The PDK used here is ASAP7 with modified .lib files: the timing, capacitance and power values were changed, while the .lef, .gds and wire RC files are unchanged. All results below are for the modified .lib, and differ from what the original PDK gives.

===== src/rtl/sfifo_wr_arbiter_if.sv =====
// Write-side bundle between producers, the arbiter and the shared SFIFO write port.
interface sfifo_wr_arbiter_if #(
  parameter int unsigned Depth      = 8,
  parameter int unsigned Width      = 8,
  parameter int unsigned Requesters = 4
);
  localparam int unsigned LvlW = $clog2(Depth + 1);

  logic [Requesters-1:0]       Req;
  logic [Requesters*Width-1:0] ReqData;
  logic                        FIFORdReq;
  logic                        FIFOFull;
  logic                        FIFOWrReq;
  logic [Width-1:0]            WRData;
  logic [Requesters-1:0]       Ack;
  logic [LvlW-1:0]             Level;

  modport master (
    input  Req, ReqData, FIFORdReq, FIFOFull,
    output FIFOWrReq, WRData, Ack, Level
  );

  modport slave (
    output Req, ReqData, FIFORdReq, FIFOFull,
    input  FIFOWrReq, WRData, Ack, Level
  );
endinterface


===== src/rtl/sfifo_wr_arbiter.sv =====
// Round-robin arbiter sharing one SFIFO write port, with optional bursts and a
// shadow occupancy counter that keeps the FIFO from ever being written while full.
module sfifo_wr_arbiter #(
  parameter int unsigned Depth      = 8,
  parameter int unsigned Width      = 8,
  parameter int unsigned Requesters = 4,
  parameter int unsigned MaxBurst   = 1
) (
  input  logic               clk,
  input  logic               reset,
  sfifo_wr_arbiter_if.master bus
);
  localparam int unsigned PtrW = (Requesters > 1) ? $clog2(Requesters) : 1;
  localparam int unsigned LvlW = $clog2(Depth + 1);
  localparam int unsigned BcW  = $clog2(MaxBurst + 1);

  typedef enum logic {IDLE, BURST} state_e;

  state_e                state_q;
  logic [PtrW-1:0]       ptr_q, owner_q;
  logic [BcW-1:0]        burst_cnt_q;
  logic [LvlW-1:0]       level_q, level_d;
  logic                  wr_req_q;
  logic [Width-1:0]      wr_data_q;
  logic [Requesters-1:0] ack_q;

  logic [Requesters-1:0] req_m_c;
  logic                  space_c, keep_c, pick_ok_c, grant_c, dec_c;
  logic [PtrW-1:0]       next_ptr_c, search_ptr_c, pick_idx_c, grant_idx_c;
  logic [PtrW:0]         cand_c;
  logic [LvlW-1:0]       readable_c;

  // A producer still shows Req during its ack cycle, so new arbitration ignores it there.
  always_comb begin
    req_m_c      = bus.Req & ~ack_q;
    space_c      = (level_q < LvlW'(Depth)) && !bus.FIFOFull;
    keep_c       = (state_q == BURST) && bus.Req[owner_q] &&
                   (burst_cnt_q < BcW'(MaxBurst)) && space_c;
    next_ptr_c   = (owner_q == PtrW'(Requesters - 1)) ? '0 : owner_q + PtrW'(1);
    search_ptr_c = (state_q == BURST) ? next_ptr_c : ptr_q;
    pick_ok_c    = 1'b0;
    pick_idx_c   = search_ptr_c;
    cand_c       = '0;
    for (int k = 0; k < int'(Requesters); k++) begin
      cand_c = {1'b0, search_ptr_c} + (PtrW+1)'(k);
      if (cand_c >= (PtrW+1)'(Requesters)) cand_c = cand_c - (PtrW+1)'(Requesters);
      if (!pick_ok_c && req_m_c[cand_c[PtrW-1:0]]) begin
        pick_ok_c  = 1'b1;
        pick_idx_c = cand_c[PtrW-1:0];
      end
    end
    pick_ok_c   = pick_ok_c && space_c;
    grant_c     = keep_c || pick_ok_c;
    grant_idx_c = keep_c ? owner_q : pick_idx_c;
  end

  // The word in flight is not yet readable, so a read against it is ignored by the SFIFO.
  always_comb begin
    readable_c = level_q - LvlW'(wr_req_q);
    dec_c      = bus.FIFORdReq && (readable_c != '0);
    level_d    = level_q + LvlW'(grant_c) - LvlW'(dec_c);
  end

  always_ff @(posedge clk or posedge reset) begin
    if (reset) begin
      state_q     <= IDLE;
      ptr_q       <= '0;
      owner_q     <= '0;
      burst_cnt_q <= '0;
      level_q     <= '0;
      wr_req_q    <= 1'b0;
      wr_data_q   <= '0;
      ack_q       <= '0;
    end else begin
      level_q  <= level_d;
      wr_req_q <= grant_c;
      ack_q    <= grant_c ? (Requesters'(1) << grant_idx_c) : '0;
      if (grant_c) wr_data_q <= bus.ReqData[int'(grant_idx_c)*int'(Width) +: Width];
      case (state_q)
        IDLE: begin
          if (pick_ok_c) begin
            owner_q     <= pick_idx_c;
            burst_cnt_q <= BcW'(1);
            state_q     <= BURST;
          end
        end
        BURST: begin
          if (keep_c) begin
            burst_cnt_q <= burst_cnt_q + BcW'(1);
          end else begin
            ptr_q <= next_ptr_c;
            if (pick_ok_c) begin
              owner_q     <= pick_idx_c;
              burst_cnt_q <= BcW'(1);
            end else begin
              state_q <= IDLE;
            end
          end
        end
        default: state_q <= IDLE;
      endcase
    end
  end

  assign bus.FIFOWrReq = wr_req_q;
  assign bus.WRData    = wr_data_q;
  assign bus.Ack       = ack_q;
  assign bus.Level     = level_q;
endmodule

===== src/flat_wrapper.sv =====
// flat-port wrapper written by rule: the top's interface ports become plain ports
module sfifo_wr_arbiter_flat 
#(
  parameter int unsigned Depth      = 8,
  parameter int unsigned Width      = 8,
  parameter int unsigned Requesters = 4,
  parameter int unsigned MaxBurst   = 1
)
  (clk, reset, bus_Req, bus_ReqData, bus_FIFORdReq, bus_FIFOFull, bus_FIFOWrReq, bus_WRData, bus_Ack, bus_Level);
  sfifo_wr_arbiter_if #(.Depth(Depth), .Width(Width), .Requesters(Requesters)) bus_i ();
  input  logic clk;
  input  logic reset;
  input wire logic [$bits(bus_i.Req)-1:0] bus_Req;
  input wire logic [$bits(bus_i.ReqData)-1:0] bus_ReqData;
  input wire logic [$bits(bus_i.FIFORdReq)-1:0] bus_FIFORdReq;
  input wire logic [$bits(bus_i.FIFOFull)-1:0] bus_FIFOFull;
  output wire logic [$bits(bus_i.FIFOWrReq)-1:0] bus_FIFOWrReq;
  output wire logic [$bits(bus_i.WRData)-1:0] bus_WRData;
  output wire logic [$bits(bus_i.Ack)-1:0] bus_Ack;
  output wire logic [$bits(bus_i.Level)-1:0] bus_Level;
  assign bus_i.Req = bus_Req;
  assign bus_i.ReqData = bus_ReqData;
  assign bus_i.FIFORdReq = bus_FIFORdReq;
  assign bus_i.FIFOFull = bus_FIFOFull;
  assign bus_FIFOWrReq = bus_i.FIFOWrReq;
  assign bus_WRData = bus_i.WRData;
  assign bus_Ack = bus_i.Ack;
  assign bus_Level = bus_i.Level;
  sfifo_wr_arbiter #(.Depth(Depth), .Width(Width), .Requesters(Requesters), .MaxBurst(MaxBurst)) u_core (.clk(clk), .reset(reset), .bus(bus_i));
endmodule

===== config.mk =====
export PLATFORM = asap7
export DESIGN_NAME = sfifo_wr_arbiter_flat
export DESIGN_NICKNAME = d
export VERILOG_FILES = /design/src/rtl/sfifo_wr_arbiter_if.sv /design/src/rtl/sfifo_wr_arbiter.sv /design/src/flat_wrapper.sv
export SDC_FILE = /design/constraint.sdc
export NUM_CORES = 1
export LEC_CHECK = 0
export ABC_AREA = 1
export BUFFER_PORTS_ARGS = -buffer_cell BUFx2_ASAP7_75t_R
export CAP_MARGIN = 20
export CORE_AREA = 1.2 1.2 11.4 9.6
export CORNER = TC
export DETAILED_ROUTE_END_ITERATION = 6
export DIE_AREA = 0 0 12.6 10.8
export PLACE_DENSITY_LB_ADDON = 0.1
export SYNTH_ARGS = -nofsm -noshare
export SYNTH_HDL_FRONTEND = slang
export SYNTH_SLANG_ARGS = --single-unit
export TC_NLDM_LIB_FILES = /design/modified/asap7sc7p5t_AO_RVT_TT_nldm_211120.lib /design/modified/asap7sc7p5t_INVBUF_RVT_TT_nldm_220122.lib /design/modified/asap7sc7p5t_OA_RVT_TT_nldm_211120.lib /design/modified/asap7sc7p5t_SIMPLE_RVT_TT_nldm_211120.lib /design/modified/asap7sc7p5t_SEQ_RVT_TT_nldm_220123.lib

===== constraint.sdc =====
# times in ps, capacitances in fF
create_clock -name clk -period 330 [get_ports clk]
set_input_delay 16.5 -clock clk [delete_from_list [all_inputs] [get_ports clk]]
set_output_delay 16.5 -clock clk [all_outputs]
set_load 2 [all_outputs]

===== asap7_excerpts/config.mk =====
# Excerpt of asap7/config.mk
# A value set with ?= is a default, which the design's own settings replace.
export DONT_USE_CELLS          = *x1p*_ASAP7* *xp*_ASAP7*
export DONT_USE_CELLS          += SDF* ICG*
export MIN_ROUTING_LAYER       ?= M2
export MIN_CLK_ROUTING_LAYER   ?= M4
export MAX_ROUTING_LAYER       ?= M7

===== asap7_excerpts/tech.lef =====
# Excerpt of asap7/lef/asap7_tech_1x_201209.lef
LAYER M2
  TYPE ROUTING ;
  DIRECTION HORIZONTAL ;
  WIDTH 0.018 ;
  PITCH 0.045 0.036 ;
END M2
LAYER M3
  TYPE ROUTING ;
  DIRECTION VERTICAL ;
  PITCH 0.036 ;
  WIDTH 0.018 ;
END M3
LAYER M4
  TYPE ROUTING ;
  DIRECTION HORIZONTAL ;
  PITCH 0.048 ;
  WIDTH 0.024 ;
END M4
LAYER M5
  TYPE ROUTING ;
  DIRECTION VERTICAL ;
  PITCH 0.048 ;
  WIDTH 0.024 ;
END M5
LAYER M6
  TYPE ROUTING ;
  DIRECTION HORIZONTAL ;
  PITCH 0.064 ;
  WIDTH 0.032 ;
END M6
LAYER M7
  TYPE ROUTING ;
  DIRECTION VERTICAL ;
  PITCH 0.064 ;
  WIDTH 0.032 ;
  TYPE ROUTING ;
  DIRECTION VERTICAL ;
END M7
# Excerpt of asap7/lef/asap7sc7p5t_28_R_1x_220121a.lef
SITE asap7sc7p5t
  CLASS CORE ;
  SIZE 0.054 BY 0.270 ;
END asap7sc7p5t

===== asap7_excerpts/setRC.tcl =====
# Excerpt of asap7/setRC.tcl
# Resistance in kohm and capacitance in fF, per um of wire. Final timing uses extracted values instead.
set_layer_rc -layer M2 -resistance 4.62311E-02 -capacitance 1.84542E-01
set_layer_rc -layer M3 -resistance 3.63251E-02 -capacitance 1.53955E-01
set_layer_rc -layer M4 -resistance 2.03083E-02 -capacitance 1.89434E-01
set_layer_rc -layer M5 -resistance 1.93005E-02 -capacitance 1.71593E-01
set_layer_rc -layer M6 -resistance 1.18619E-02 -capacitance 1.76146E-01
set_layer_rc -layer M7 -resistance 1.25311E-02 -capacitance 1.47030E-01
set_wire_rc -signal -resistance 3.23151E-02 -capacitance 1.73323E-01
set_wire_rc -clock -resistance 5.13971E-02 -capacitance 1.44549E-01

===== asap7_excerpts/modified/cells.lib =====
/* modified .lib: these are not the original PDK's values */
/* An excerpt, not the whole library; the values are the modified ones that the flow read. It holds,
   for a selection of cell families, the type with the most total area after synthesis (run 1). It
   also covers part of the worst setup path after layout (run 1). Some of that path's arcs have
   their delay table, with only the index points near the path's slews and loads. The other tables
   are samples, cut to their first index points. All files have the units and conditions of the
   first. Other cells, attributes and tables are omitted. */
/* /design/modified/asap7sc7p5t_AO_RVT_TT_nldm_211120.lib (modified) */
library (asap7sc7p5t_AO_RVT_TT_nldm_211120) {
  delay_model : table_lookup;
  capacitive_load_unit (1,ff);
  leakage_power_unit : "1pW";
  time_unit : "1ps";
  voltage_unit : "1V";
  input_threshold_pct_fall : 50;
  input_threshold_pct_rise : 50;
  nom_voltage : 0.7;
  output_threshold_pct_fall : 50;
  output_threshold_pct_rise : 50;
  slew_lower_threshold_pct_fall : 10;
  slew_lower_threshold_pct_rise : 10;
  slew_upper_threshold_pct_fall : 90;
  slew_upper_threshold_pct_rise : 90;
  lu_table_template (delay_template_7x7_x1) {
    variable_1 : input_net_transition;
    variable_2 : total_output_net_capacitance;
  }
  power_lut_template (power_template_7x7_x1) {
    variable_1 : input_transition_time;
    variable_2 : total_output_net_capacitance;
  }
  cell (AOI21x1_ASAP7_75t_R) {
    area : 0.11664;
    leakage_power () {
      value : 130.768;
    }
    pin (Y) {
      direction : output;
      function : "(!A1 * !B) + (!A2 * !B)";
      timing () {
        related_pin : "A2";
        timing_sense : negative_unate;
        timing_type : combinational;
        cell_fall (delay_template_7x7_x1) {
          index_1 ("10, 20");
          index_2 ("0.36, 0.72, 1.44");
          values ( \
            "5.21815, 5.9562, 7.35187", \
            "6.39104, 7.23683, 8.81852" \
          );
        }
      }
      internal_power () {
        related_pin : "B";
        when : "(!A1 * !A2)";
        rise_power (power_template_7x7_x1) {
          index_1 ("5, 10");
          index_2 ("0.36, 0.72, 1.44");
          values ( \
            "0.243511, 0.2473, 0.251923", \
            "0.237996, 0.242708, 0.246972" \
          );
        }
      }
    }
    pin (A1) {
      direction : input;
      capacitance : 1.21265;
    }
    pin (A2) {
      direction : input;
      capacitance : 1.04999;
    }
    pin (B) {
      direction : input;
      capacitance : 1.23646;
    }
  }
}
/* /design/modified/asap7sc7p5t_INVBUF_RVT_TT_nldm_220122.lib (modified) */
library (asap7sc7p5t_INVBUF_RVT_TT_nldm_211120) {
  lu_table_template (delay_template_7x7_x1) {
    variable_1 : input_net_transition;
    variable_2 : total_output_net_capacitance;
  }
  cell (BUFx12f_ASAP7_75t_R) {
    area : 0.26244;
    leakage_power () {
      value : 679.392;
    }
    pin (Y) {
      direction : output;
      function : "A";
    }
    pin (A) {
      direction : input;
      capacitance : 2.7646;
    }
  }
  cell (BUFx3_ASAP7_75t_R) {
    area : 0.08748;
    pin (Y) {
      direction : output;
      function : "A";
      timing () {
        related_pin : "A";
        timing_sense : positive_unate;
        timing_type : combinational;
        cell_rise (delay_template_7x7_x1) {
          index_1 ("10, 20, 40");
          index_2 ("1.44, 2.88, 5.76");
          values ( \
            "17.9634, 20.4783, 24.9079", \
            "21.4193, 23.9091, 28.309", \
            "26.9085, 29.4725, 33.946" \
          );
        }
      }
    }
    pin (A) {
      direction : input;
      capacitance : 0.742916;
    }
  }
  cell (INVx1_ASAP7_75t_R) {
    area : 0.04374;
    leakage_power () {
      value : 29.6721;
    }
    pin (Y) {
      direction : output;
      function : "!A";
      timing () {
        related_pin : "A";
        timing_sense : negative_unate;
        timing_type : combinational;
        cell_rise (delay_template_7x7_x1) {
          index_1 ("5, 10");
          index_2 ("0.72, 1.44, 2.88");
          values ( \
            "5.94015, 8.46348, 13.3949", \
            "7.48145, 9.98967, 14.8891" \
          );
        }
      }
    }
    pin (A) {
      direction : input;
      capacitance : 0.657124;
    }
  }
}
/* /design/modified/asap7sc7p5t_OA_RVT_TT_nldm_211120.lib (modified) */
library (asap7sc7p5t_OA_RVT_TT_nldm_211120) {
  lu_table_template (delay_template_7x7_x1) {
    variable_1 : input_net_transition;
    variable_2 : total_output_net_capacitance;
  }
  power_lut_template (power_template_7x7_x1) {
    variable_1 : input_transition_time;
    variable_2 : total_output_net_capacitance;
  }
  cell (OAI21x1_ASAP7_75t_R) {
    area : 0.11664;
    leakage_power () {
      value : 107.865;
    }
    pin (Y) {
      direction : output;
      function : "(!A1 * !A2) + (!B)";
      timing () {
        related_pin : "A2";
        timing_sense : negative_unate;
        timing_type : combinational;
        cell_rise (delay_template_7x7_x1) {
          index_1 ("5, 10, 20");
          index_2 ("1.44, 2.88, 5.76, 11.52");
          values ( \
            "8.42771, 12.0298, 19.1691, 33.4369", \
            "9.30234, 12.9172, 20.0752, 34.3398", \
            "11.0136, 14.6279, 21.7921, 36.0349" \
          );
        }
      }
      internal_power () {
        related_pin : "B";
        when : "(!A1 * A2)";
        rise_power (power_template_7x7_x1) {
          index_1 ("5, 10");
          index_2 ("0.72, 1.44, 2.88");
          values ( \
            "0.445421, 0.450205, 0.457892", \
            "0.432447, 0.441111, 0.44426" \
          );
        }
      }
    }
    pin (A1) {
      direction : input;
      capacitance : 1.04566;
    }
    pin (A2) {
      direction : input;
      capacitance : 0.895347;
    }
    pin (B) {
      direction : input;
      capacitance : 1.17565;
    }
  }
}
/* /design/modified/asap7sc7p5t_SIMPLE_RVT_TT_nldm_211120.lib (modified) */
library (asap7sc7p5t_SIMPLE_RVT_TT_nldm_211120) {
  lu_table_template (delay_template_7x7_x1) {
    variable_1 : input_net_transition;
    variable_2 : total_output_net_capacitance;
  }
  cell (AND2x2_ASAP7_75t_R) {
    area : 0.08748;
    leakage_power () {
      value : 89.8716;
    }
    pin (Y) {
      direction : output;
      function : "(A * B)";
    }
    pin (A) {
      direction : input;
      capacitance : 0.570325;
    }
    pin (B) {
      direction : input;
      capacitance : 0.62106;
    }
  }
  cell (AND2x4_ASAP7_75t_R) {
    area : 0.1458;
    pin (Y) {
      direction : output;
      function : "(A * B)";
      timing () {
        related_pin : "B";
        timing_sense : positive_unate;
        timing_type : combinational;
        cell_fall (delay_template_7x7_x1) {
          index_1 ("10, 20");
          index_2 ("2.88, 5.76");
          values ( \
            "14.3662, 16.5733", \
            "16.9814, 19.1838" \
          );
        }
      }
    }
    pin (A) {
      direction : input;
      capacitance : 1.20693;
    }
    pin (B) {
      direction : input;
      capacitance : 1.16397;
    }
  }
  cell (FAx1_ASAP7_75t_R) {
    area : 0.20412;
    leakage_power () {
      value : 201.58;
    }
    pin (CON) {
      direction : output;
      function : "(!A * !B) + (!A * !CI) + (!B * !CI)";
      timing () {
        related_pin : "A";
        timing_sense : negative_unate;
        timing_type : combinational;
        cell_rise (delay_template_7x7_x1) {
          index_1 ("5, 10, 20");
          index_2 ("0.72, 1.44, 2.88");
          values ( \
            "16.1263, 20.8569, 30.2664", \
            "17.4696, 22.2453, 31.6433", \
            "19.8732, 24.6429, 34.0783" \
          );
        }
      }
    }
    pin (SN) {
      direction : output;
      function : "(A * B * !CI) + (A * !B * CI) + (!A * B * CI) + (!A * !B * !CI)";
    }
    pin (A) {
      direction : input;
      capacitance : 2.08273;
    }
    pin (B) {
      direction : input;
      capacitance : 2.27625;
    }
    pin (CI) {
      direction : input;
      capacitance : 1.70368;
    }
  }
  cell (NAND2x1_ASAP7_75t_R) {
    area : 0.08748;
    leakage_power () {
      value : 73.9008;
    }
    pin (Y) {
      direction : output;
      function : "(!A) + (!B)";
      timing () {
        related_pin : "B";
        timing_sense : negative_unate;
        timing_type : combinational;
        cell_rise (delay_template_7x7_x1) {
          index_1 ("10, 20, 40");
          index_2 ("1.44, 2.88");
          values ( \
            "8.16453, 11.8062", \
            "10.4035, 14.0439", \
            "13.9576, 18.5294" \
          );
        }
      }
    }
    pin (A) {
      direction : input;
      capacitance : 1.04959;
    }
    pin (B) {
      direction : input;
      capacitance : 1.04975;
    }
  }
  cell (NOR2x1_ASAP7_75t_R) {
    area : 0.08748;
    leakage_power () {
      value : 71.3946;
    }
    pin (Y) {
      direction : output;
      function : "(!A * !B)";
    }
    pin (A) {
      direction : input;
      capacitance : 1.08147;
    }
    pin (B) {
      direction : input;
      capacitance : 1.09855;
    }
  }
  cell (NOR3x2_ASAP7_75t_R) {
    area : 0.2916;
    pin (Y) {
      direction : output;
      function : "(!A * !B * !C)";
      timing () {
        related_pin : "B";
        timing_sense : negative_unate;
        timing_type : combinational;
        cell_rise (delay_template_7x7_x1) {
          index_1 ("20, 40, 80");
          index_2 ("2.88, 5.76");
          values ( \
            "11.3669, 14.92", \
            "13.6691, 17.8126", \
            "16.7858, 21.919" \
          );
        }
      }
    }
    pin (A) {
      direction : input;
      capacitance : 2.87588;
    }
    pin (B) {
      direction : input;
      capacitance : 2.81247;
    }
    pin (C) {
      direction : input;
      capacitance : 2.59446;
    }
  }
  cell (OR3x1_ASAP7_75t_R) {
    area : 0.08748;
    leakage_power () {
      value : 81.0049;
    }
    pin (Y) {
      direction : output;
      function : "(A) + (B) + (C)";
      timing () {
        related_pin : "A";
        timing_sense : positive_unate;
        timing_type : combinational;
        cell_rise (delay_template_7x7_x1) {
          index_1 ("5, 10");
          index_2 ("0.72, 1.44, 2.88");
          values ( \
            "9.44634, 11.6191, 15.7483", \
            "10.6361, 12.8048, 16.9405" \
          );
        }
      }
    }
    pin (A) {
      direction : input;
      capacitance : 0.745301;
    }
    pin (B) {
      direction : input;
      capacitance : 0.696858;
    }
    pin (C) {
      direction : input;
      capacitance : 0.697218;
    }
  }
  cell (TIEHIx1_ASAP7_75t_R) {
    area : 0.04374;
    leakage_power () {
      value : 0.543636;
    }
    pin (H) {
      direction : output;
      function : "1";
    }
  }
  cell (XOR2x2_ASAP7_75t_R) {
    area : 0.16038;
    leakage_power () {
      value : 208.187;
    }
    pin (Y) {
      direction : output;
      function : "(A * !B) + (!A * B)";
      timing () {
        related_pin : "A";
        timing_sense : positive_unate;
        timing_type : combinational;
        when : "!B";
        cell_rise (delay_template_7x7_x1) {
          index_1 ("5, 10");
          index_2 ("1.44, 2.88");
          values ( \
            "20.1577, 23.5763", \
            "21.2133, 24.6296" \
          );
        }
      }
    }
    pin (A) {
      direction : input;
      capacitance : 1.0958;
    }
    pin (B) {
      direction : input;
      capacitance : 1.15672;
    }
  }
}
/* /design/modified/asap7sc7p5t_SEQ_RVT_TT_nldm_220123.lib (modified) */
library (asap7sc7p5t_SEQ_RVT_TT_nldm_220123) {
  lu_table_template (delay_template_7x7) {
    variable_1 : input_net_transition;
    variable_2 : total_output_net_capacitance;
  }
  power_lut_template (passive_power_template_7x1) {
    variable_1 : input_transition_time;
  }
  cell (DFFASRHQNx1_ASAP7_75t_R) {
    area : 0.37908;
    leakage_power () {
      value : 161.591;
    }
    pin (QN) {
      direction : output;
      function : "IQN";
      timing () {
        related_pin : "CLK";
        timing_sense : non_unate;
        timing_type : rising_edge;
        cell_fall (delay_template_7x7) {
          index_1 ("20, 40, 80");
          index_2 ("2.88, 5.76");
          values ( \
            "83.1521, 98.5984", \
            "89.67, 105.121", \
            "99.1239, 114.579" \
          );
        }
      }
    }
    pin (CLK) {
      direction : input;
      capacitance : 0.481415;
      internal_power () {
        when : "(!D * !RESETN * !SETN * !QN)";
        rise_power (passive_power_template_7x1) {
          index_1 ("5, 10");
          values ( \
            "0.283035, 0.279954" \
          );
        }
      }
    }
    pin (D) {
      direction : input;
      capacitance : 0.584146;
    }
    pin (RESETN) {
      direction : input;
      capacitance : 0.769382;
    }
    pin (SETN) {
      direction : input;
      capacitance : 1.12263;
    }
    ff (IQN,IQNN) {
      clear : "!SETN";
      clocked_on : "CLK";
      next_state : "!D";
      preset : "!RESETN";
    }
  }
}

The following results are with the modified .lib, not the original.
=== Yosys cells after proc, flatten, opt, wreduce, memory -nomap -nowiden ===
Index checks and enable logic that the tools add are counted.

* Logic and storage cells: 90
* Register bits after elaboration: 23
* Output and inout bits: 17

* Bitwise logic cells: 4
* $add $sub $neg: 12
* Muxes and demuxes: 35
* Equality and inequality tests: 2
* Shift-type cells: 2
* Reductions and logical operators: 16
* Magnitude comparators: 11

{| class="wikitable"
|+ Operators with widths
! operator !! count
|-
| 32-bit by 6-bit indexed part select with 8-bit output || 1
|-
| 2-bit two-way mux || 13
|-
| 2-bit by 3-bit less-than comparator with 1-bit output (second input constant) || 5
|-
| 1-bit two-way mux || 13
|-
| 1-bit binary-select mux with 2-bit select || 5
|-
| 3-bit >= comparator (second input constant) || 3
|-
| 1-bit logical AND || 9
|-
| 2-bit by 1-bit subtractor with 2-bit output (second input constant) || 4
|-
| 4-bit by 1-bit subtractor with 4-bit output || 2
|-
| 2-bit by 2-bit adder with 3-bit output (second input constant) || 2
|-
| 4-bit by 1-bit adder with 4-bit output || 1
|-
| 4-bit AND || 1
|-
| 1-bit zero test || 4
|-
| 4-bit less-than comparator (second input constant) || 1
|-
| 4-bit two-way mux || 1
|-
| 4-bit NOT || 1
|-
| 1-bit one-hot mux with 2 select lines || 2
|-
| 2-bit one-hot mux with 2 select lines || 1
|-
| 4-bit nonzero test || 1
|-
| 1-bit by 2-bit << shifter with 4-bit output (first input constant) || 1
|-
| 2-bit by 1-bit adder with 3-bit output (second input constant) || 1
|-
| 2-bit by 3-bit >= comparator with 1-bit output (second input constant) || 1
|-
| 2-bit by 1-bit adder with 2-bit output (second input constant) || 1
|-
| 2-bit equality test (second input constant) || 1
|-
| other kinds (6) || 7
|}

=== Logic depth before layout (Yosys ltp) ===
Gate-level depths: netlist (run 1).

* Depth in word-level cells: 21
* Gate-level depth with buffers: 17
* Mapped depth without buffers: 16

=== Worst setup path after synthesis (run 1) ===
Ideal clock, no wire load.

* Path type: register to register
* Start point: register u_core.state_q
* End point: register u_core.level_q[1], in the netlist u_core.bus.Level[1]
* Setup time: 23.3 ps
* Clock period less this slack: 372.0 ps
* Data arrival time: 348.7 ps
* Stages on the path, launching flop included: 17
* Setup slack: -42.0 ps
* Cell sequence: DFFASRHQNx1 -> BUFx12f -> AND2x4 -> NOR2x2 -> BUFx12f -> AOI21x1 -> OAI21x1 -> NAND2x2 -> INVx3 -> AND3x1 -> NOR2x1 -> NOR2x2 -> BUFx6f -> BUFx6f -> NOR2x1 -> FAx1 -> INVx1

* Word-level cells in the longest chain between the ends: 19

{| class="wikitable"
|+ Ends and longest elaborated chain
! item !! line !! source
|-
| start: declaration || sfifo_wr_arbiter.sv:19 || <nowiki>state_e state_q;</nowiki>
|-
| start signal: assignment || sfifo_wr_arbiter.sv:66 || <nowiki>state_q <= IDLE;</nowiki>
|-
| start signal: assignment || sfifo_wr_arbiter.sv:84 || <nowiki>state_q <= BURST;</nowiki>
|-
| start signal: assignment || sfifo_wr_arbiter.sv:96 || <nowiki>state_q <= IDLE;</nowiki>
|-
| parallel branches: the longest is 16 deep, another holds 2-bit by 1-bit adder with 3-bit output || - ||
|-
| 1-bit logical OR (*) || sfifo_wr_arbiter.sv:53 || <nowiki>grant_c = keep_c || pick_ok_c;</nowiki>
|-
| 4-bit by 1-bit adder with 4-bit output (*) || sfifo_wr_arbiter.sv:61 || <nowiki>level_d = level_q + LvlW'(grant_c) - LvlW'(dec_c);</nowiki>
|-
| 4-bit by 1-bit subtractor with 4-bit output (*) || sfifo_wr_arbiter.sv:61 ||
|-
| named net u_core.level_d[1] || sfifo_wr_arbiter.sv:22 || <nowiki>logic [LvlW-1:0] level_q, level_d;</nowiki>
|-
| end signal: assignment || sfifo_wr_arbiter.sv:75 || <nowiki>level_q <= level_d;</nowiki>
|-
| end: declaration || sfifo_wr_arbiter.sv:22 ||
|}

Mark *: on every way through the listed nets, which the timed path passes. The select of a mux whose other input is x is not followed.
A chain may end at the register's enable or synchronous reset.

=== Worst setup path in the final report (run 1) ===
* Start point: register u_core.owner_q[0]
* End point: register u_core.wr_data_q[6], in the netlist u_core.bus.WRData[6]

* Word-level cells in the longest chain between the ends: 19

{| class="wikitable"
|+ Ends and longest elaborated chain
! item !! line !! source
|-
| start: declaration || sfifo_wr_arbiter.sv:20 || <nowiki>logic [PtrW-1:0] ptr_q, owner_q;</nowiki>
|-
| start signal: assignment || sfifo_wr_arbiter.sv:82 || <nowiki>owner_q <= pick_idx_c;</nowiki>
|-
| start signal: assignment || sfifo_wr_arbiter.sv:93 || <nowiki>owner_q <= pick_idx_c;</nowiki>
|-
| parallel branches: the longest is 19 deep, another holds 2-bit by 1-bit adder with 3-bit output || - ||
|-
| end signal: assignment || sfifo_wr_arbiter.sv:78 || <nowiki>if (grant_c) wr_data_q <= bus.ReqData[int'(grant_idx_c)*int'(Width) +: Width];</nowiki>
|-
| end: declaration || sfifo_wr_arbiter.sv:24 || <nowiki>logic [Width-1:0] wr_data_q;</nowiki>
|}

Parallel ways; which one is timed is not known. The select of a mux whose other input is x is not followed.

=== Use of the excerpt's cells after synthesis (run 1) ===
{| class="wikitable"
|+ Cells by type
! cell type !! count !! total area (sq um)
|-
| DFFASRHQNx1 || 22 || 8.340
|-
| OAI21x1 || 50 || 5.832
|-
| AOI21x1 || 33 || 3.849
|-
| NAND2x1 || 39 || 3.412
|-
| AND2x2 || 19 || 1.662
|-
| NOR2x1 || 17 || 1.487
|-
| INVx1 || 29 || 1.268
|-
| BUFx12f || 3 || 0.787
|-
| XOR2x2 || 4 || 0.642
|-
| NOR3x2 || 1 || 0.292
|-
| FAx1 || 1 || 0.204
|-
| OR3x1 || 2 || 0.175
|-
| AND2x4 || 1 || 0.146
|-
| TIEHIx1 || 1 || 0.044
|-
| other types (12) || 57 || 6.299
|-
| total || 279 || 34.438
|}

=== Cell delays on the worst setup path of the routed design (run 1) ===
With extracted wires. A load is pins plus wire; the timer also models wire resistance, so a delay can differ from the table's value at that load.

* Path type: register to register
* Clock arrival at the launching flip-flop: 52.4 ps

{| class="wikitable"
|+ Arc by arc
! cell type !! pins !! edge in and out !! wire delay to the input (ps) !! input slew (ps) !! load (fF) !! arc delay (ps) !! arrival at the output (ps)
|-
| DFFASRHQNx1 || CLK -> QN || rise -> fall || 0.0 || 42.5 || 3.02 || 90.9 || 143.3
|-
| BUFx6f || A -> Y || fall -> fall || 0.3 || 45.4 || 7.56 || 33.1 || 176.7
|-
| AND2x4 || B -> Y || fall -> fall || 1.2 || 16.5 || 1.00 || 14.6 || 192.5
|-
| OAI21x1 || A2 -> Y || fall -> rise || 0.1 || 4.9 || 5.35 || 17.9 || 210.4
|-
| BUFx3 || A -> Y || rise -> rise || 0.7 || 34.9 || 1.53 || 25.6 || 236.7
|-
| NAND3x1 || A -> Y || rise -> fall || 0.1 || 10.3 || 1.28 || 6.3 || 243.1
|-
| AOI21x1 || A1 -> Y || fall -> rise || 0.1 || 9.7 || 2.14 || 10.9 || 254.1
|-
| OAI21x1 || A2 -> Y || rise -> fall || 0.3 || 17.2 || 4.18 || 13.3 || 267.7
|-
| NOR3x2 || B -> Y || fall -> rise || 0.3 || 20.7 || 3.21 || 11.7 || 279.7
|-
| OAI21x1 || A2 -> Y || rise -> fall || 0.4 || 14.1 || 1.29 || 7.5 || 287.5
|-
| AOI21x1 || A1 -> Y || fall -> rise || 0.1 || 9.6 || 5.69 || 19.8 || 307.5
|-
| BUFx6f || A -> Y || rise -> rise || 0.7 || 40.9 || 4.87 || 27.7 || 335.8
|-
| OAI21x1 || A2 -> Y || rise -> fall || 0.6 || 13.6 || 1.16 || 7.1 || 343.6
|-
| NAND2x1 || B -> Y || fall -> rise || 0.1 || 12.1 || 1.53 || 8.8 || 352.4
|-
| AOI21x1 || A2 -> Y || rise -> fall || 0.2 || 12.7 || 1.15 || 7.1 || 359.8
|-
| AOI21x1 || A2 -> Y || fall -> rise || 0.1 || 10.5 || 0.79 || 7.9 || 367.8
|}

* Data arrival time: 367.9 ps
* Required time: 368.2 ps
* Setup slack: 0.2 ps

The following results are with the modified .lib, not the original.
==> flow_results.org, run 1 <==
** STA
- Max-slew violation count :: 0
- Final critical-path share of the clock period :: 0.999
- Final hold violation count :: 0
- RSZ-0062 raised after global routing :: true
- Worst Tran Pin Value :: 171 ps
- Based on the critical path, the design can be clocked at up to 3030 MHz.
- Worst-case headroom to the max-slew limit :: 0.466
- Worst setup skew after layout :: 5.67 ps
- Setup violations remaining at the end of the flow were counted as 0.
- Final period demand of the worst path :: 330 ps
- Smallest setup slack after layout :: 0.233 ps

** Floorplanning
- The die covers 136 µm².
- For this configuration, the core starts out at a cell density of 0.419.
- For this design the top-level I/O count stands at 57.
- From left edge to right edge, the die measures 12.6 µm.
- Cell Rows :: 30
- In this run the standard cell core region covers 82.2 µm².
- Vert. Die Dim :: around 11 µm

** Place
- Prior to clock tree synthesis, the placed netlist has a worst setup slack of -0.253 ps.
- Placed instance count :: 422
- The count of buffers added on input and output ports is 56.
- The HPWL after detailed placement is 607 µm.
- Gpl congestion :: 0.596
- Placed Area :: slightly above 40 µm²

** Global route
- Across every metal layer, demand over resource in global routing totals 0.0707.
- M4 layer usage reported by global route :: 0.0215
- Global-route wire length before repair :: 1270 µm
- In this run the most used layer during global routing was M2.
- Number of global-route vias before repair :: 2872
- Routing usage on M2 :: 0.161
- For this run, global-route usage on M3 was measured as 0.144.
- Entering global routing, the biggest net connects 23 pins.
- The total overflow left after global routing is 0.

** Setup path
- STA classifies the critical path startpoint as a flop.
- Critical path class :: reg2reg
- The endpoint identified for the worst register-to-register timing path is u_core.bus.WRData[6].
- R2r startpoint :: u_core.owner_q[0]
- Beginning of the critical path :: u_core.owner_q[0]
- Critical Path Sink Type :: flop
- Across all register-to-register paths, the minimum setup slack is roughly 0.23 ps.
- Arrival @ worst endpoint :: 368 ps
- Highest fanout seen on the critical path :: 6
- Measured in cells, the most critical reg-to-reg path has a length of 15.
- At the worst endpoint, the required time is ~370 ps.
- Critical path capture point :: u_core.bus.WRData[6]

** Routing
- Routed via count :: 3014
- In the routed layout, each cell is associated on average with a via count of 5.93.
- For this run, the detailed router's first-pass iteration total came to 4.
- For this run, design rule violations remaining after detail routing come to 0.
- After detailed routing, the average wire length per cell comes to between 1.5 and 2 µm.
- The count of nets left with antenna violations once routing finished came out at 0.
- Summed over all layers, the routed wires come to 813 µm.
- Number of DRC markers after the initial detailed-route iteration :: 57

** Synthesis
- Most frequent cells after synthesis :: OAI21x1 (50), NAND2x1 (39), AOI21x1 (33)
- Synthesis inferred 22 register bits.
- Each instance of the synthesized netlist takes up on average 0.123 µm².
- Synth Instances :: 279
- The share of the Yosys chip area taken by registers is 0.242.
- Count of cell types in the netlist :: 26
- For this run, the number of Yosys warnings is 1.
- Biggest area contributors in the synthesized netlist :: DFFASRHQNx1 (24%), OAI21x1 (17%), AOI21x1 (11%), NAND2x1 (9.9%), OA21x2 (5.3%)
- Async set or reset register ratio after synthesis :: 1.00
- Share of the synthesized area in the top cell type :: 0.242
- Synthesized area :: ~34 µm²
- DFFASRHQNx1 takes more of the synthesized area than any other cell.
- In the post-synthesis netlist, the cell with the most instances is OAI21x1.
- The most used flip-flop cell after synthesis is DFFASRHQNx1.

** Layout
- Fill cell count :: 447
- The net count of the finished layout is 490.
- Of the cells placed in the final design, the portion with a size suffix greater than 1 is 0.484.
- Antenna diode count :: 0
- Relative to the synthesized area, the layout overhead comes to 40.4%.
- For this run, the number of standard cells in the final layout without fillers is 508.
- Final core utilization :: 0.588
- Once layout is done, the placed cells without fillers occupy 48.4 µm².

** Run
- Max capacitance violation total :: 0

** Clocking
- The number of clock buffers added by TritonCTS is 3.
- After clock tree synthesis, the clock-pin slew on the worst setup and hold paths is about 44 ps.
- Clock tree from TritonCTS :: built
- Max Buffers Root-to-Sink :: 2
- Source-to-sink clock delay at the later pin of the worst-skew pair :: 54 ps
- The tree is rooted in a BUFx2.
- The tree built by TritonCTS fans out to 22 sinks.
- In this run the number of H-tree levels came out at 1.

** Hold path
- Start point of the worst hold path :: bus_FIFOFull
- The tightest min-delay check is of the in2reg type.

** Run status
- The run finished with clean final reports.
-- repair_timing --
action	in CTS	in global routing
resized for setup	1	9
endpoints found under the hold margin	32	0
setup buffers	6	5
pin swaps	1	21
endpoints found under the setup margin	10	15
gates cloned	0	5
hold buffers	66	0
-- registers in the layout, indices dropped and copies added (netlist names) --
name,cells
u_core.state_q,1
u_core.burst_cnt_q,1
u_core.bus.WRData,8
u_core.ptr_q,2
u_core.bus.Level,4
u_core.owner_q,2
u_core.bus.Ack,4
-- layout make-up --
type                       count  area [µm²]  share of cell area
sequential                    22        8.34               0.172
clock inverter                 1      0.0729             0.00151
multi-input combinational    215        23.3               0.482
inverter                      34        1.62              0.0335
clock buffer                   3       0.219             0.00452
tap                           60        1.75              0.0362
tie                           22       0.962              0.0199
timing repair buffer         151        12.1               0.250
-- routing by layer --
layer  vias to the layer above  wire length, µm
M6                           0                0
M2                        1620              331
M5                           0               30
M4                          33               61
M3                         133              389
M7                           -                0
M1                        1228                -
-- critical path, cell delays in order (launching register included) --
cell         delay, ps
DFFASRHQNx1         91
BUFx6f              33
AND2x4              15
OAI21x1             18
BUFx3               26
NAND3x1              6
AOI21x1             11
OAI21x1             13
NOR3x2              12
OAI21x1              7
AOI21x1             20
BUFx6f              28
OAI21x1              7
NAND2x1              9
AOI21x1              7
AOI21x1              8
-- layout by cell type (no fill, tap or decap), drive strengths merged --
master     instances
AND2              20
OAI21             51
FA                 1
OR2                1
NAND3              5
OR3                2
AOI21             33
NOR2              25
INV               35
AO21               4
DFFASRHQN         22
BUF              154
NOR3               1
TIEHI             22
AND3               7
NAND2             43
XOR2               4
OA21              18
-- stage by stage --
stage / hold slack [ps] / TNS (ps)
floorplan: 24.1 / -72.6
global placement: 43.2 / 0
detailed placement: 43.4 / -0.253
CTS: 1.46 / -1.26
global route: 2.32 / -80.1
finish: 3.91 / 0
-- how the worst min path moves through the flow --
stage | endpoint | slack (ps) | depth (start not counted)
3_5_place_dp | u_core.bus.WRData[7] | 43 | 5
3_3_place_gp | u_core.bus.WRData[7] | 43 | 5
5_1_grt | u_core.state_q | 2 | 5
6_report | u_core.state_q | 4 | 5
2_1_floorplan | u_core.bus.WRData[0] | 24 | 4
4_1_cts | u_core.state_q | 1 | 5
-- cells by family (layout without fill, tap and decap cells) --
kind of cell             after synthesis  count (layout)  share of synthesized area
flip-flops                            22              22                      0.242
AO/OA/AOI/OAI                        105             106                      0.345
XOR/XNOR                               4               4                     0.0186
adder cells (fa/ha/maj)                1               1                    0.00593
AND/OR/NAND/NOR                      101             104                      0.290
buffers and inverters                 45             189                     0.0974
other                                  1              22                    0.00127
Power of run 1 is left out: the tool's default activity adds up to more than one toggle a clock period on the data nets, which glitch-free logic cannot reach.
==> run 2, diff against run 1 <==
CORE_AREA = 1.2 1.2 11.8 11   (was 1.2 1.2 11.4 9.6)
DIE_AREA = 0 0 13 12.2   (was 0 0 12.6 10.8)
The following results are with the modified .lib, not the original.
==> flow_results.org, run 2 (synthesized netlist as in run 1, its figures left out) <==
** Run status
- Run status: complete, no violations (unchanged).

** Global route
- Total congestion overflow after global routing :: 0 (unchanged)
- Global-route wire length before repair :: 1340 µm (was 1270 µm)
- The via count of the first global-routing pass was 2878 (was 2872).
- Maximum number of pins on one net before global-route repair :: 23 (unchanged)
- The all-layer global routing usage is 0.0635 (was 0.0707).

** STA
- The transition time of the tightest slew-check pin is 175 ps (was 171 ps).
- RSZ-0062 raised after global routing :: true (unchanged)
- The number of pins with negative max-slew slack in the final report is 0 (unchanged).
- Final hold violation count :: 0 (unchanged)
- The fmax is 3070 MHz (was 3030 MHz).
- The worst-case headroom to the max-slew limit was 0.453 (was 0.466).
- Final critical-path share of the clock period :: 0.988 (was 0.999)
- Final TNS setup :: 0 ps (unchanged)
- The count of endpoints failing setup in the final report is 0 (unchanged).
- Worst hold slack across all endpoints :: 6.22 ps (was 3.91 ps)
- Worst setup skew after layout :: 4.31 ps (was 5.67 ps)
- Final period demand of the worst path :: 326 ps (was 330 ps)

** Routing
- Routed wire length per instance :: 1.61 µm (was 1.60 µm)
- The remaining design rule violation count was 0 (unchanged).
- The M2 routed wirelength after detailed routing was 350 µm (was 331 µm).
- Routed via count :: 2991 (was 3014)
- The initial DRC count came to 46 (was 57).
- Total Routed Length :: 840 µm (was 813 µm)
- The wire length on M4 is 71 µm (was 61 µm).
- The first-pass iteration count of the detailed router was 4 (unchanged).
- Total M3 wirelength after detailed routing :: 394 µm (was 389 µm)
- The number of nets with antenna violations after routing came to 0 (unchanged).
- The ratio of routed vias to standard cells came to 5.73 (was 5.93).

** Setup path
- The peak fanout along the critical path came to 8 (was 6).
- The worst setup slack for register-to-register paths was 4 ps (was 0.2 ps).
- The kind of launch point of the worst setup path is a flop (unchanged).
- Critical Path Sink Type :: flop (unchanged)
- The required arrival time at the worst endpoint is 364 ps (was 368 ps).
- Worst reg2reg endpoint :: u_core.bus.Level[1] (was u_core.bus.WRData[6])
- Cells traversed along the worst timing path: BUFx6f -> BUFx6f -> NOR2x2 -> NOR2x2 -> NAND2x1 -> NAND2x1 -> OAI21x1 -> NAND2x2 -> INVx3 -> AND3x1 -> NOR2x1 -> NOR2x2 -> NOR2x2 -> FAx1 -> INVx1 (was BUFx6f -> AND2x4 -> OAI21x1 -> BUFx3 -> NAND3x1 -> AOI21x1 -> OAI21x1 -> NOR3x2 -> OAI21x1 -> AOI21x1 -> BUFx6f -> OAI21x1 -> NAND2x1 -> AOI21x1 -> AOI21x1).
- The launching point of the worst reg2reg path is u_core.state_q (was u_core.owner_q[0]).
- Top cell by count, worst path :: NOR2x2
- The worst stage delay on the critical path came to 79 ps (was 91 ps).
- The depth of the most critical reg-to-reg path was 15 (unchanged).
- The worst setup path endpoint is u_core.bus.Level[1] (was u_core.bus.WRData[6]).
- The standard cell with the maximum stage delay on the critical path is DFFASRHQNx1 (unchanged).
- The startpoint of the most critical setup path was u_core.state_q (was u_core.owner_q[0]).
- Arrival @ worst endpoint :: 360 ps (was 368 ps)
- Critical path class :: reg2reg (unchanged)

** Floorplanning
- The cell row count came to 35 (was 30).
- Placeable core area :: 99.5 µm² (was 82.2 µm²)
- The vertical extent of the die was 12.2 µm (was 10.8 µm).
- The effective utilization at floorplan came to 0.346 (was 0.419).
- The number of top-level pins was 57 (unchanged).
- The width of the chip was 13 µm (was 12.6 µm).
- The total die area came to 159 µm² (was 136 µm²).

** Layout
- Most used cells in the layout excluding fill and tap cells: BUFx2 (125), OAI21x1 (51), NAND2x1 (39) (was BUFx2 (125), OAI21x1 (51), NAND2x1 (40)).
- The number of flip-flops under the largest register name is 8 (unchanged).
- The utilization after layout is 0.491 (was 0.588).
- Most frequent standard cell in the layout excluding fill and tap cells :: BUFx2 (unchanged)
- The signed area change from the synthesized netlist to the final layout was 41.8% (was 40.4%).
- Proportion of layout cells with a drive suffix above 1 :: 0.489 (was 0.484)
- The total number of nets in the final design is 495 (was 490).
- The number of standard cells in the layout, taps in and fillers out is 522 (was 508).
- The antenna diode count came to 0 (unchanged).

** Clocking
- The clock tree from TritonCTS was built (unchanged).
- The clock network latency to the later pin of the worst-skew pair is 51 ps (was 54 ps).
- The cell at the root of the clock tree was BUFx2 (unchanged).
- The maximum number of buffers from clock root to sink is 2 (unchanged).
- The number of sinks driven by the clock tree came to 22 (unchanged).
- The clock slew at the register clock pins of the worst setup and hold paths came to 40 ps (was 44 ps).
- Clock buffer count from CTS :: 3 (unchanged)
- The H-tree depth came to 1 (unchanged).

** Hold path
- The type of the tightest min-delay check was in2reg (unchanged).

** Place
- The cell count after placement came to 437 (was 422).
- The sum of net half-perimeters after detailed placement was 620 µm (was 607 µm).
- The weighted congestion reported at the end of routability-driven placement came to 0.560 (was 0.596).
- Number of input and output port buffers inserted :: 56 (unchanged)

** Run
- Max capacitance violation total :: 0 (unchanged)
==> run 2: cell types whose count changed in the layout (fill, tap and decap cells not counted) <==
cell,previous run,this run
BUFx3,20,25
AND2x2,18,19
AND2x4,2,1
BUFx12f,1,0
BUFx6f,8,9
INVx3,2,1
INVx4,0,1
INVx5,1,0
NAND2x1,40,39
NAND2x2,3,4
NOR2x1,16,17
NOR2x2,9,8
==> run 2: worst max-delay path: cells and delay by family (launching register included) <==
kind                     cells  cell delay [ps]
AND/OR/NAND/NOR              9              108
flip-flops                   1               79
buffers and inverters        4               74
adder cells (fa/ha/maj)      1               34
AO/OA/AOI/OAI                1                8
==> run 2: what timing repair did <==
item,4_1_cts,5_1_grt
endpoints found under the hold margin,31,0
setup endpoints to repair,14,15
gates cloned,2,3
pin swaps,1,1
gates resized for setup,2,6
hold buffers,66,0
setup buffers,7,4
==> run 2: final cells by class <==
type	instances	area, µm²
clock buffers	3	0.219
repair buffers	156	12.4
tie cells	22	0.962
multi-input cells	215	23.3
well taps	70	2.04
inverters	34	1.60
fillers	568	50.7
flip-flops and latches	22	8.34
==> run 2: worst min-delay path by stage <==
stage | start | endpoint | slack (ps) | depth (start not counted)
final | bus_FIFOFull | u_core.state_q | 6 | 5
after global routing | bus_FIFOFull | u_core.state_q | 7 | 5
after CTS | bus_FIFOFull | u_core.state_q | 7 | 5
after detailed placement | bus_ReqData[27] | u_core.bus.WRData[3] | 44 | 5
after global placement | bus_ReqData[26] | u_core.bus.WRData[2] | 43 | 5
after floorplan | bus_ReqData[24] | u_core.bus.WRData[0] | 24 | 4
==> run 2: metal layers <==
metal | track usage | up-vias | part of all wire
M6 | 0 | 0 | 0
M7 | 0 | - | 0
M4 | 0.0203 | 19 | 0.085
M2 | 0.152 | 1605 | 0.42
M1 | - | 1237 | -
M3 | 0.124 | 130 | 0.47
M5 | 0.0118 | 0 | 0.029
==> run 2: stage by stage <==
stage	worst slack [ps]	area [µm²]
6_report	3.85	48.8
5_1_grt	-7.81	48.8
2_1_floorplan	-35.6	35.5
4_1_cts	1.06	48.0
3_3_place_gp	4.28	42.0
3_5_place_dp	1.73	42.0
Power of run 2 is left out for the same reason.
==> run 3, diff against run 2 <==
BUFFER_PORTS_ARGS = -buffer_cell BUFx4_ASAP7_75t_R   (was -buffer_cell BUFx2_ASAP7_75t_R)
clock period = 420 ps   (was 330 ps; I/O delays follow)
The following results are with the modified .lib, not the original.
==> flow_results.org, run 3 (synthesized netlist as in run 1, its figures left out) <==
** Run status
- Run status :: complete, no violations (unchanged)

** Clocking
- The H-tree depth is 1 (unchanged).
- The maximum number of buffers from clock root to sink came to 2 (unchanged).
- The clock network latency to the later pin of the worst-skew pair is 55 ps (was 51 ps).
- Clock-pin slew on the worst setup and hold paths :: 46 ps (was 40 ps)
- Clk root buf :: BUFx2 (unchanged)
- Clock buffer count from CTS :: 3 (unchanged)
- The clock tree from TritonCTS is built (unchanged).
- Total clock sinks :: 22 (unchanged)

** Setup path
- The number of buffer and inverter stages on the critical path came to 4 (unchanged).
- The worst stage delay on the critical path came to 97 ps (was 79 ps).
- Highest fanout seen on the critical path :: 17 (was 8)
- CP startpoint kind :: flop (unchanged)
- Required time reported for the critical path endpoint :: 464 ps (was 364 ps)
- The critical setup path kind is reg2reg (unchanged).
- The kind of cell adding the most delay to the critical path is compound AO/OA/AOI/OAI gates (was simple AND/OR/NAND/NOR gates).
- Cells traversed along the worst timing path :: BUFx3 -> AND2x4 -> NOR2x2 -> NAND2x1 -> NAND2x1 -> OAI21x1 -> NAND2x2 -> INVx3 -> NOR3x2 -> OAI21x1 -> AOI21x1 -> OA21x2 -> OAI21x1 -> BUFx2 -> AOI21x1 -> BUFx2 (was BUFx6f -> BUFx6f -> NOR2x2 -> NOR2x2 -> NAND2x1 -> NAND2x1 -> OAI21x1 -> NAND2x2 -> INVx3 -> AND3x1 -> NOR2x1 -> NOR2x2 -> NOR2x2 -> FAx1 -> INVx1)
- Max stage delay cell, worst path :: DFFASRHQNx1 (unchanged)
- The category of the worst setup path capture point is a flop (unchanged).
- The most frequent cell on the critical path is OAI21x1 (was NOR2x2).
- The data arrival time of the critical path is 448 ps (was 360 ps).

** Run
- Max capacitance violation total :: 0 (unchanged)

** Global route
- Overall routing resource usage :: 0.0588 (was 0.0635)
- Global-route wire length before repair :: 1230 µm (was 1340 µm)
- The largest net degree at the start of global routing came to 23 (unchanged).
- Total congestion overflow after global routing :: 0 (unchanged)
- Number of global-route vias before repair :: 2589 (was 2878)

** STA
- Number of setup violations in the final report :: 0 (unchanged)
- Max-slew violation count :: 0 (unchanged)
- Worst setup skew after layout :: 5.81 ps (was 4.31 ps)
- Final critical-path share of the clock period :: 0.962 (was 0.988)
- The final total negative setup slack was 0 ps (unchanged).
- The number of failing hold endpoints at the final stage came to 0 (unchanged).
- Final period demand of the worst path :: 404 ps (was 326 ps)
- Worst Tran Pin Value :: 172 ps (was 175 ps)
- RSZ-0062 raised after global routing :: false (was true)
- Worst hold slack across all endpoints :: 1.45 ps (was 6.22 ps)
- The worst-case headroom to the max-slew limit is 0.462 (was 0.453).
- Top achievable clock speed :: 2470 MHz (was 3070 MHz)

** Routing
- DRC Markers :: 0 (unchanged)
- The number of nets with antenna violations after routing is 0 (unchanged).
- The initial DRC count is 21 (was 46).
- The first-pass iteration count of the detailed router was 4 (unchanged).
- The wire length reported by the detailed router was 740 µm (was 840 µm).
- The average wire length per cell after detail routing came to 1.65 µm (was 1.61 µm).
- Post-DR vias/cell :: 5.79 (was 5.73)
- The total vias in the final route is 2600 (was 2991).

** Layout
- Number of flip-flops in the largest register :: 8 (unchanged)
- Antenna diode count :: 0 (unchanged)
- The most common cell after layout, fill and taps aside is BUFx4 (was BUFx2).
- The fraction of layout instances using a drive strength above 1 is 0.391 (was 0.489).
- The layout filler cell count is 574 (was 568).
- The total number of nets in the final design is 421 (was 495).
- Most used cells in the layout excluding fill and tap cells :: BUFx4 (56), OAI21x1 (50), NAND2x1 (39) (was BUFx2 (125), OAI21x1 (51), NAND2x1 (39))
- Area growth from synthesis to layout :: 27.4% (was 41.8%)

** Floorplanning
- The cell row count came to 35 (unchanged).
- The total die area was 159 µm² (unchanged).
- The area of the core came to 99.5 µm² (unchanged).
- The effective utilization at floorplan was 0.346 (unchanged).
- The vertical extent of the die is 12.2 µm (unchanged).
- The number of top-level pins came to 57 (unchanged).
- The width of the chip is 13 µm (unchanged).

** Place
- Post-detailed-placement half-perimeter wirelength :: 607 µm (was 620 µm)
- Gpl congestion :: 0.568 (was 0.560)
- Number of input and output port buffers inserted :: 56 (unchanged)

** Hold path
- Type of the most critical hold path :: in2async (was in2reg)
[run 3: repair_timing]
| item | in CTS | in global routing |
|---|---|---|
| hold buffers | 25 | 0 |
| setup buffers | 0 | 2 |
| hold endpoints to repair | 9 | 0 |
| setup endpoints to repair | 0 | 5 |
| resized for setup | 0 | 0 |
[run 3: area by class of cell]
cell class,count,area (µm²),share of cell area
Tap cell,70,2.04,0.0465
Clock inverter,1,0.0729,0.00166
Clock buffer,3,0.219,0.00498
Inverter,34,1.57,0.0359
Multi-Input combinational cell,211,22.7,0.517
Sequential cell,22,8.34,0.190
Tie cell,22,0.962,0.0219
Timing Repair Buffer,86,7.98,0.182
[run 3: final timing paths]
| kind | endpoint | slack, ps | cells after the start | start |
|---|---|---|---|---|
| hold / removal | u_core.bus.Level[1] | 1 | 2 | reset |
| setup reg to reg | u_core.bus.WRData[7] | 16 | 16 | u_core.state_q |
| hold reg to reg | u_core.burst_cnt_q | 56 | 1 | u_core.burst_cnt_q |
| min in group clk | u_core.bus.WRData[0] | 2 | 5 | bus_ReqData[8] |
| setup / recovery | u_core.bus.WRData[7] | 16 | 16 | u_core.state_q |
| max in group asynchronous | u_core.bus.WRData[2] | 383 | 2 | reset |
[run 3: per-stage QoR]
| step | setup slack, ps | instances | area, µm² | utilization |
|---|---|---|---|---|
| floorplan | 48.0 | 300 | 35.4 | - |
| global placement | 50.2 | 418 | 41.6 | 0.418 |
| detailed placement | 46.3 | 418 | 41.6 | 0.418 |
| CTS | 12.8 | 447 | 43.7 | 0.439 |
| global route | 1.48 | 449 | 43.9 | 0.441 |
| finish | 15.8 | 449 | 43.9 | 0.441 |
[run 3: routing by layer]
| metal | global-route usage | vias to the layer above | wire length, µm |
|---|---|---|---|
| M2 | 0.144 | 1393 | 320 |
| M4 | 0.0185 | 21 | 60 |
| M5 | 0.0131 | 0 | 23 |
| M1 | - | 1085 | - |
| M6 | 0 | 0 | 0 |
| M7 | 0 | - | 0 |
| M3 | 0.111 | 101 | 336 |
Power of run 3 is left out for the same reason.
